[config.mk]
export PLATFORM = ihp-sg13g2
export DESIGN_NAME = fifo_uart_tx
export DESIGN_NICKNAME = d
export VERILOG_FILES = /design/src/rtl/fifo_uart_tx.sv
export SDC_FILE = /design/constraint.sdc
export NUM_CORES = 1
export LEC_CHECK = 0
export BUFFER_PORTS_ARGS = -buffer_cell sg13g2_buf_4
export CAP_MARGIN = 0
export CORE_ASPECT_RATIO = 0.9
export CORE_MARGIN = 24
export CORE_UTILIZATION = 35
export CTS_CLUSTER_DIAMETER = 150
export DETAILED_ROUTE_END_ITERATION = 8
export GPL_TIMING_DRIVEN = 0
export PLACE_DENSITY = 0.56
export SLEW_MARGIN = 20
export SYNTH_ARGS = -nofsm -noshare
export SYNTH_HDL_FRONTEND = slang
export SYNTH_SLANG_ARGS = --single-unit
[constraint.sdc]
create_clock -name clk -period 2.7 [get_ports clk]
set_input_delay 0.405 -clock clk [delete_from_list [all_inputs] [get_ports clk]]
set_output_delay 0.405 -clock clk [all_outputs]
set_load 0.02 [all_outputs]
[src/rtl/fifo_uart_tx.sv]
// FIFO-draining 8N1 UART transmitter: pops one word per frame and shifts it out LSB-first.
// Optional even-parity bit between data and stop is enabled by defining FIFO_UART_TX_PARITY_EN.
module fifo_uart_tx #(
  parameter int DBIT     = 8,
  parameter int SB_TICK  = 16,
  parameter int BAUD_DIV = 651
) (
  input  logic            clk,
  input  logic            reset,
  input  logic            empty,
  input  logic [DBIT-1:0] r_data,
  output logic            rd,
  output logic            tx,
  output logic            tx_busy,
  output logic            tx_done
);

  localparam int DW = (BAUD_DIV > 1) ? $clog2(BAUD_DIV) : 1;
  localparam int NW = (DBIT > 1) ? $clog2(DBIT) : 1;

`ifdef FIFO_UART_TX_PARITY_EN
  typedef enum logic [2:0] {IDLE, START, DATA, PARITY, STOP} state_t;
`else
  typedef enum logic [1:0] {IDLE, START, DATA, STOP} state_t;
`endif

  state_t          state;
  logic [DBIT-1:0] shreg;
  logic [3:0]      s;
  logic [NW-1:0]   n;
  logic [DW-1:0]   div;
  logic            tick;
`ifdef FIFO_UART_TX_PARITY_EN
  logic            par;
`endif

  // rd, tx_busy and tx_done must be valid in the very cycle the condition arises,
  // so they are decoded from registered state rather than registered themselves.
  assign tick    = (state != IDLE) && (div == DW'(BAUD_DIV - 1));
  assign rd      = reset && (state == IDLE) && !empty;
  assign tx_busy = (state != IDLE) || rd;
  assign tx_done = (state == STOP) && tick && (s == 4'(SB_TICK - 1));

  always_ff @(posedge clk) begin
    if (!reset) begin
      state <= IDLE;
      tx    <= 1'b1;
      shreg <= '0;
      s     <= '0;
      n     <= '0;
      div   <= '0;
`ifdef FIFO_UART_TX_PARITY_EN
      par   <= 1'b0;
`endif
    end else begin
      if (state != IDLE) begin
        div <= tick ? '0 : div + DW'(1);
      end
      case (state)
        IDLE: begin
          tx <= 1'b1;
          if (!empty) begin
            shreg <= r_data;
`ifdef FIFO_UART_TX_PARITY_EN
            par   <= ^r_data;
`endif
            s     <= '0;
            n     <= '0;
            div   <= '0;
            tx    <= 1'b0;
            state <= START;
          end
        end
        START: begin
          if (tick) begin
            if (s == 4'd15) begin
              s     <= '0;
              tx    <= shreg[0];
              state <= DATA;
            end else begin
              s <= s + 4'd1;
            end
          end
        end
        DATA: begin
          if (tick) begin
            if (s == 4'd15) begin
              s     <= '0;
              shreg <= {1'b0, shreg[DBIT-1:1]};
              if (n == NW'(DBIT - 1)) begin
`ifdef FIFO_UART_TX_PARITY_EN
                tx    <= par;
                state <= PARITY;
`else
                tx    <= 1'b1;
                state <= STOP;
`endif
              end else begin
                n  <= n + NW'(1);
                tx <= shreg[1];
              end
            end else begin
              s <= s + 4'd1;
            end
          end
        end
`ifdef FIFO_UART_TX_PARITY_EN
        PARITY: begin
          if (tick) begin
            if (s == 4'd15) begin
              s     <= '0;
              tx    <= 1'b1;
              state <= STOP;
            end else begin
              s <= s + 4'd1;
            end
          end
        end
`endif
        STOP: begin
          if (tick) begin
            if (s == 4'(SB_TICK - 1)) begin
              s     <= '0;
              tx    <= 1'b1;
              state <= IDLE;
            end else begin
              s <= s + 4'd1;
            end
          end
        end
        default: begin
          tx    <= 1'b1;
          state <= IDLE;
        end
      endcase
    end
  end

endmodule

==> results_dict.tcl, run 1 <==
set metrics [dict create \
    peakVddDrop_v 0.00247 \
    synthCells 245 \
    synth-main-ff-cell "dfrbpq_1" \
    synthTopCellsByArea "dfrbpq_1, mux2_1, nor2_1" \
    path_depth 7 \
    syn2layout_area_growth_pct 17.7 \
    ff_latch_area_mm2 0.00137 \
    dr_wl_metal3_mm 3.71 \
    fmax_mhz 500 \
    crit_fanout 8 \
    wl_metal2_mm 3.69 \
    fill_cells 616 \
    die_y_um 143 \
    wl_per_cell_um 24.5 \
    path_buf_inv 5 \
    dr_total_vias 1946 \
    rows 24 \
    cts_hold_buf 0 \
    rsz0062_at_grt "no" \
    p_leak_nw 349 \
    tapCellCount 0 \
    antenna_found_initial 0 \
    critPathMaxStageDelay_ps 300 \
    cts_tree "built" \
    fanout_violations 0 \
    grt-ovfl-total 0 \
    power_density_mw_per_mm2 198 \
    instances_no_fill 312 \
    htreeDepth 2 \
    min_period_ps 2000 \
    cts_root_buf "buf_4" \
    setup_viol 0 \
    fin_tns_setup_ps 0 \
    drt_first_pass_iters 4 \
    hold_path_depth 2 \
    netSwitchingPower_uw 141 \
    status "complete, no violations" \
    fp.coreArea_mm2 0.00958 \
    start_util 0.368 \
    worstPathArrival_ps 1600 \
    synth_top_area_frac 0.389 \
    io_buffers 14 \
    rr_worst_depth 8 \
    tightest_slew_ps 316 \
    seqPwrFrac 0.712 \
    ys_ff_latch 28 \
    hold_path_class "flip-flop to flip-flop" \
    clkSinkCount 28 \
    skew_ps 2.78 \
    dp.cells 307 \
    critPathLaunchType "flip-flop" \
    place_hpwl_mm 5.93 \
    netSwitchingFraction 0.172 \
    numCtsBuffers 5 \
    yosysWarnings 1 \
    layout.nets 325 \
    finalCritPeriodShare 0.741 \
    path_delay_family "buffers and inverters" \
    via_per_inst 6.24 \
    routed_wirelength_mm 7.64 \
    drive_above_1_share 0.0865 \
    wl_metal4_um 237 \
    path_cells "buf_2 > buf_1 > or3_1 > buf_2 > buf_1 > nor2_1 > buf_4" \
    multi_input_area_mm2 0.00198 \
    crit_path_end_kind "output port" \
    io_pins 15 \
    synth.largest_area_cell "dfrbpq_1" \
    grt_pass1_vias 1990 \
    synthesis.area_mm2 0.00353 \
    initialDrtViolationCount 81 \
    drc 0 \
    clock_latency_ps 200 \
    intPower_uw 679 \
    ctsResizeCount 0 \
    finalHoldViolations 0 \
    die_x_um 154 \
    dieArea_mm2 0.0220 \
    grt_max_degree 9 \
    place.gp.congestion 0.466 \
    required_ps 2300 \
    postCtsSetupRepairBufs 0 \
    syn_area_per_cell_um2 14.4 \
    grt_pass1_wl_mm 12.3 \
    clk_path_buf_depth 2 \
    max_cap_violations 0 \
    diodes 0 \
    seq_area_frac_synth 0.389 \
    track_usage 0.0490 \
    pwr-share-comb 0.097 \
    cp_slowest_cell "nor2_1" \
    clkSlewWorstSetupHoldPaths_ps 50 \
    power_frac_clock 0.191 \
    postRouteAntennaNets 0 \
    maxSlewHeadroom 0.874 \
    drv_slew 0 \
    crit_type "flip-flop to output port" \
    yosysUniqueCellTypes 29 \
]
-- final cells by class --
cell class / instances / share of cell area
Inverter: 8 / 0.0105
Multi-Input combinational cell: 193 / 0.477
Sequential cell: 28 / 0.330
Clock buffer: 5 / 0.0175
Timing Repair Buffer: 35 / 0.0857
Tie cell: 28 / 0.0490
Buffer: 15 / 0.0297
-- worst reg2reg max path: cells and delay by family, from the launching register on --
kind | cells | stage delay, ps
and+or+nand+nor | 3 | 570
buffers and inverters | 4 | 510
DFF | 1 | 200
AOI/OAI and AO/OA | 1 | 140
-- power by group through the flow --
stage | Combinational [mW] | Sequential [mW] | Clock [mW]
2_1_floorplan | 0.0460 | 0.592 | 0
3_3_place_gp | 0.0723 | 0.594 | 0
3_5_place_dp | 0.0789 | 0.593 | 0
4_1_cts | 0.0791 | 0.584 | 0.164
5_1_grt | 0.0889 | 0.584 | 0.179
6_report | 0.0793 | 0.584 | 0.157
-- kinds of logic after synthesis --
logic type / synth area share
simple gates: 0.364
flops: 0.389
compound gates: 0.131
buf+inv: 0.0473
other cells: 0.00206
mux: 0.0669
-- cell usage in the layout (no fill, tap or decap), types with 8 or more instances in the layout --
cell / n
nand4_1: 17
inv_1: 8
nor2_1: 31
a21oi_1: 14
dfrbpq_1: 28
mux2_1: 13
tiehi: 28
nand2_1: 16
nand3_1: 18
buf_4: 20
buf_1: 31
o21ai_1: 19
-- cell usage after synthesis, types with 5 or more instances --
| cell type | number |
|---|---|
| a22oi_1 | 6 |
| a21oi_1 | 14 |
| nor2b_1 | 5 |
| nand4_1 | 17 |
| mux2_1 | 13 |
| buf_1 | 10 |
| nand2_1 | 16 |
| nand3_1 | 18 |
| and3_1 | 6 |
| a221oi_1 | 5 |
| nor4_1 | 6 |
| nor2_1 | 31 |
| nor3_1 | 6 |
| inv_1 | 8 |
| and2_1 | 7 |
| o21ai_1 | 19 |
| dfrbpq_1 | 28 |
| nand3b_1 | 5 |
-- state kept, by name (all words and copies together), names as in the netlist --
signal  cells
shreg       8
state       2
tx          1
s           4
n           3
div        10
-- routing by layer --
metal / part of all wire / global-route usage
Metal2: 0.48 / 0.114
Metal3: 0.49 / 0.0852
Metal4: 0.031 / 0
Metal5: 0 / 0
-- metrics by stage --
stage	cell area (um^2)	total power, mW	util	setup slack, ps	hold WS, ps
floorplan	3720	0.638	-	1390	276
global placement	3930	0.666	0.410	1040	301
detailed placement	4080	0.671	0.426	919	302
CTS	4150	0.827	0.433	717	320
global route	4150	0.852	0.433	572	338
finish	4150	0.821	0.433	698	310
-- path summary, 6_finish.rpt --
check / from / end / slack, ps
hold / removal: shreg[7]$_SDFFE_PN0P_ / shreg[7]$_SDFFE_PN0P_ / 310
hold reg to reg: shreg[7]$_SDFFE_PN0P_ / shreg[7]$_SDFFE_PN0P_ / 310
setup / recovery: state[0]$_SDFFE_PN0P_ / rd / 700
setup reg to reg: state[0]$_SDFFE_PN0P_ / shreg[2]$_SDFFE_PN0P_ / 1160
Power figures use the tool's default switching activity.
==> run 2: changes to the inputs <==
Settings changed: PLACE_DENSITY 0.56 to 0.58.
Clock period 2.7 ns to 1.8 ns, I/O delays scaled along.
==> results_dict.tcl, run 2 (synthesis results as in run 1) <==
set metrics [dict create \
    skew_ps 4.69 \
    start_util 0.368 \
    rows 24 \
    critPathLaunchType "flip-flop" \
    fp.coreArea_mm2 0.00958 \
    setup_ws_ps 187 \
    grt_max_degree 9 \
    tapCellCount 0 \
    fill_cells 626 \
    min_period_ps 1610 \
    routed_wirelength_mm 7.76 \
    fanout_violations 0 \
    netSwitchingPower_uw 211 \
    diodes 0 \
    place_hpwl_mm 6.04 \
    postRouteAntennaNets 0 \
    cts_root_buf "buf_4" \
    finalCritPeriodShare 0.896 \
    die_x_um 154 \
    min-delay-start "r_data[7]" \
    dr_total_vias 1955 \
    fin_area_mm2 0.00417 \
    io_pins 15 \
    clk_path_buf_depth 2 \
    power_density_mw_per_mm2 295 \
    seqPwrFrac 0.712 \
    layout.nets 327 \
    syn2layout_area_growth_pct 18.2 \
    top_register "div" \
    clock_latency_ps 200 \
    io_buffers 14 \
    path_delay_family "buffers and inverters" \
    fin_tns_setup_ps 0 \
    drc 0 \
    initialDrtViolationCount 105 \
    grt_pass1_vias 2010 \
    worstReg2RegStart "state[0]$_SDFFE_PN0P_" \
    fmax_mhz 620 \
    tightest_slew_ps 315 \
    layout_commonest_cell "buf_1" \
    required_ps 1530 \
    pwr-share-comb 0.099 \
    clkSinkCount 28 \
    intPower_mw 1.02 \
    crit_type "flip-flop to output port" \
    path_cells "buf_2 > buf_1 > or3_1 > buf_2 > buf_1 > nor2_2 > buf_4" \
    largest_register_ffs 10 \
    dp_slack_ps 198 \
    place.gp.congestion 0.466 \
    cts_tree "built" \
    numCtsBuffers 5 \
    maxSlewHeadroom 0.874 \
    crit_path_end_kind "output port" \
    hold_path_depth 3 \
    rr_worst_depth 9 \
    cp_slowest_cell "dfrbpq_1" \
    power_frac_clock 0.189 \
    status "complete, no violations" \
    clkSlewWorstSetupHoldPaths_ps 50 \
    die_y_um 143 \
    worstHoldEndpoint "shreg[7]$_SDFFE_PN0P_" \
    critPathMaxStageDelay_ps 200 \
    antenna_found_initial 0 \
    rsz0062_at_grt "no" \
    path_buf_inv 5 \
    finalHoldViolations 0 \
    crit_fanout 8 \
    grt_pass1_wl_mm 12.5 \
    p_leak_nw 347 \
    drt_first_pass_iters 5 \
    dieArea_mm2 0.0220 \
    via_per_inst 6.23 \
    peakVddDrop_v 0.00370 \
    wl_per_cell_um 24.7 \
    final_cell_mix "buf_1, nor2_1, dfrbpq_1, tiehi, buf_4" \
    max_cap_violations 0 \
    htreeDepth 2 \
    drive_above_1_share 0.0892 \
    r2r-end "shreg[5]$_SDFFE_PN0P_" \
    drv_slew 0 \
    setup_viol 0 \
    reg.largest.list "div: 10 flops, shreg: 8 flops, s: 4 flops" \
    worstPathArrival_ps 1340 \
    ff2ff_setup_slack_ps 360 \
    track_usage 0.0498 \
    cts_hold_buf 0 \
    hold_path_class "primary input to flip-flop" \
    grt-ovfl-total 0 \
    netSwitchingFraction 0.171 \
    placed_area_mm2 0.00408 \
]
## run 2: cell count changes in the layout (fill, tap and decap cells not counted), sizes merged
cell	previous run	this run
buf	55	57
## run 2: worst min-delay path, stage by stage
cell and delay, ps:
buf_4 60, nand3_1 40, o21ai_1 50
## run 2: power by group through the flow
stage	clock (mW)	combinational, mW	sequential (mW)
after floorplan	0	0.0690	0.888
after global placement	0	0.108	0.890
after detailed placement	0	0.120	0.889
after CTS	0.247	0.121	0.875
after global routing	0.270	0.136	0.876
final	0.232	0.122	0.877
## run 2: final cells by class
type	count	area, um^2	share of cell area
tie	28	203	0.0487
timing repair buffer	37	370	0.0888
buffer	15	123	0.0296
inverter	8	43.5	0.0104
clock buffer	5	72.6	0.0174
multi-input combinational	193	1980	0.476
sequential	28	1370	0.329
## run 2: worst max-delay path by stage
stage	from	end	slack (ps)	depth (start not counted)
after global routing	div[0]$_SDFF_PN0_	tx_done	80	5
after global placement	s[1]$_SDFFE_PN0P_	n[0]$_SDFFE_PN0P_	330	4
final	state[0]$_SDFFE_PN0P_	rd	190	7
after CTS	state[0]$_SDFFE_PN0P_	rd	110	7
after floorplan	state[0]$_SDFFE_PN0P_	shreg[1]$_SDFFE_PN0P_	660	6
after detailed placement	state[0]$_SDFFE_PN0P_	rd	200	7
## run 2: per-stage QoR
stage / hold slack (ps) / utilization / std cells / power (mW)
after CTS: 245 / 0.434 / 312 / 1.24
after global placement: 301 / 0.410 / 286 / 0.998
final: 254 / 0.435 / 314 / 1.23
after global routing: 250 / 0.435 / 314 / 1.28
after detailed placement: 308 / 0.426 / 307 / 1.01
after floorplan: 276 / - / 272 / 0.956
## run 2: metal layers
| metal | track usage | routed length, um |
|---|---|---|
| Metal4 | 0.00106 | 174 |
| Metal2 | 0.114 | 3870 |
| Metal5 | 0 | 0 |
| Metal3 | 0.0870 | 3720 |
## run 2: timing repair
action	in CTS	in global routing
resized for setup	1	0
endpoints found under the hold margin	0	0
pin swaps	0	1
setup buffers	0	2
setup endpoints to repair	1	1
==> run 3: changes to the inputs <==
Clock period 1.8 ns to 1.4 ns, I/O delays scaled along.
==> results_dict.tcl, run 3 (synthesis results as in run 1) <==
set metrics [dict create \
    die_y_um 143 \
    status "complete, no violations" \
    maxSlewHeadroom 0.905 \
    io_buffers 14 \
    grt-ovfl-total 0 \
    p_leak_nw 339 \
    wl_metal2_mm 3.93 \
    wl_per_cell_um 24.6 \
    fmax_mhz 739 \
    dp_slack_ps -142 \
    grt_pass1_vias 2030 \
    drive_above_1_share 0.159 \
    intPower_mw 1.32 \
    whs_ps 188 \
    routed_wirelength_mm 7.88 \
    antenna_found_initial 0 \
    seqPwrFrac 0.707 \
    ff2ff_setup_slack_ps 60 \
    cts_hold_buf 0 \
    drc 0 \
    via_per_inst 6.26 \
    finalCritPeriodShare 0.966 \
    io_pins 15 \
    power_frac_clock 0.189 \
    rsz0062_at_grt "yes" \
    die_x_um 154 \
    worstPathArrival_ps 1140 \
    wl_metal4_um 240 \
    power_density_mw_per_mm2 367 \
    final_cell_mix "nor2_1, tiehi, dfrbpq_1" \
    netSwitchingPower_uw 275 \
    setup_ws_ps 47.2 \
    start_util 0.368 \
    clock_latency_ps 200 \
    grt_pass1_wl_mm 12.7 \
    diodes 0 \
    track_usage 0.0505 \
    rows 24 \
    layout_commonest_cell "nor2_1" \
    netSwitchingFraction 0.173 \
    instances_no_fill 320 \
    peakVddDrop_v 0.00471 \
    dr_total_vias 2003 \
    dieArea_mm2 0.0220 \
    cts_tree "built" \
    grt_max_degree 9 \
    max_cap_violations 0 \
    reg.largest.list "div: 10 flops, shreg: 8 flops, s: 4 flops" \
    drt_first_pass_iters 4 \
    htreeDepth 2 \
    hold_path_class "primary input to flip-flop" \
    tightest_slew_ps 238 \
    fill_cells 616 \
    top_register "div" \
    numCtsBuffers 5 \
    pwr-share-comb 0.103 \
    place.gp.congestion 0.466 \
    setup_viol 0 \
    clkSlewWorstSetupHoldPaths_ps 50 \
    fanout_violations 0 \
    min_period_ps 1350 \
    crit_type "flip-flop to output port" \
    syn2layout_area_growth_pct 23.0 \
    tapCellCount 0 \
    clkSinkCount 28 \
    critPathLaunchType "flip-flop" \
    required_ps 1190 \
    dr_wl_metal3_mm 3.69 \
    clk_path_buf_depth 2 \
    crit_path_end_kind "output port" \
    initialDrtViolationCount 131 \
    cts_root_buf "buf_4" \
    layout.nets 333 \
    skew_ps 6.92 \
    drv_slew 0 \
    postRouteAntennaNets 0 \
    crit_fanout 8 \
    place_hpwl_mm 6.04 \
    fp.coreArea_mm2 0.00958 \
    dp.cells 307 \
    largest_register_ffs 10 \
    finalHoldViolations 0 \
]
==> run 3: changes by cell type in the layout (fill, tap and decap cells not counted), sizes merged <==
cell  delta
buf      +6
==> run 3: worst paths after layout <==
| kind | cells after the start | end | startpoint |
|---|---|---|---|
| max | 6 | tx_done | div[0]$_SDFF_PN0_ |
| min | 3 | shreg[7]$_SDFFE_PN0P_ | r_data[7] |
| max reg2reg | 7 | n[0]$_SDFFE_PN0P_ | div[0]$_SDFF_PN0_ |
| min reg2reg | 2 | shreg[7]$_SDFFE_PN0P_ | shreg[7]$_SDFFE_PN0P_ |
==> run 3: cell type report <==
class	count	area (um^2)	share of cell area
Buffer	15	123	0.0284
Multi-Input combinational cell	193	2020	0.465
Inverter	8	43.5	0.0100
Clock buffer	5	72.6	0.0167
Timing Repair Buffer	43	503	0.116
Tie cell	28	203	0.0468
Sequential cell	28	1380	0.317
==> run 3: worst max-delay path, cell delays in order (launching register included) <==
cell      delay [ps]
dfrbpq_1         190
buf_4             90
nand3b_1         130
buf_2            110
nor4_2           120
and4_1           210
buf_8             90
==> run 3: through the flow <==
| step | power [mW] | utilization | TNS (ps) | instance area [um^2] |
|---|---|---|---|---|
| global route | 1.66 | 0.453 | -73.0 | 4340 |
| CTS | 1.60 | 0.444 | 0 | 4250 |
| global placement | 1.28 | 0.410 | -140 | 3930 |
| floorplan | 1.23 | - | 0 | 3720 |
| finish | 1.59 | 0.453 | 0 | 4340 |
| detailed placement | 1.30 | 0.426 | -552 | 4080 |
==> run 3: repair_timing <==
item / CTS / global route
pin swaps: 4 / 4
endpoints found under the hold margin: 0 / 0
endpoints found under the setup margin: 10 / 17
gates resized for setup: 8 / 20
setup buffers: 6 / 2
==> run 3: power groups by stage <==
stage               logic (mW)  clock network [mW]  registers [mW]
finish                   0.165               0.302            1.13
global route             0.183               0.347            1.13
CTS                      0.158               0.318            1.13
detailed placement       0.154                   0            1.14
global placement         0.139                   0            1.14
floorplan               0.0887                   0            1.14
==> run 3: per-layer routing <==
metal / vias up / GRT usage / share of wire
Metal1: 1044 / - / -
Metal2: 908 / 0.117 / 0.50
Metal3: 49 / 0.0873 / 0.47
Metal4: 2 / 0.00106 / 0.030
Metal5: - / 0 / 0.0019
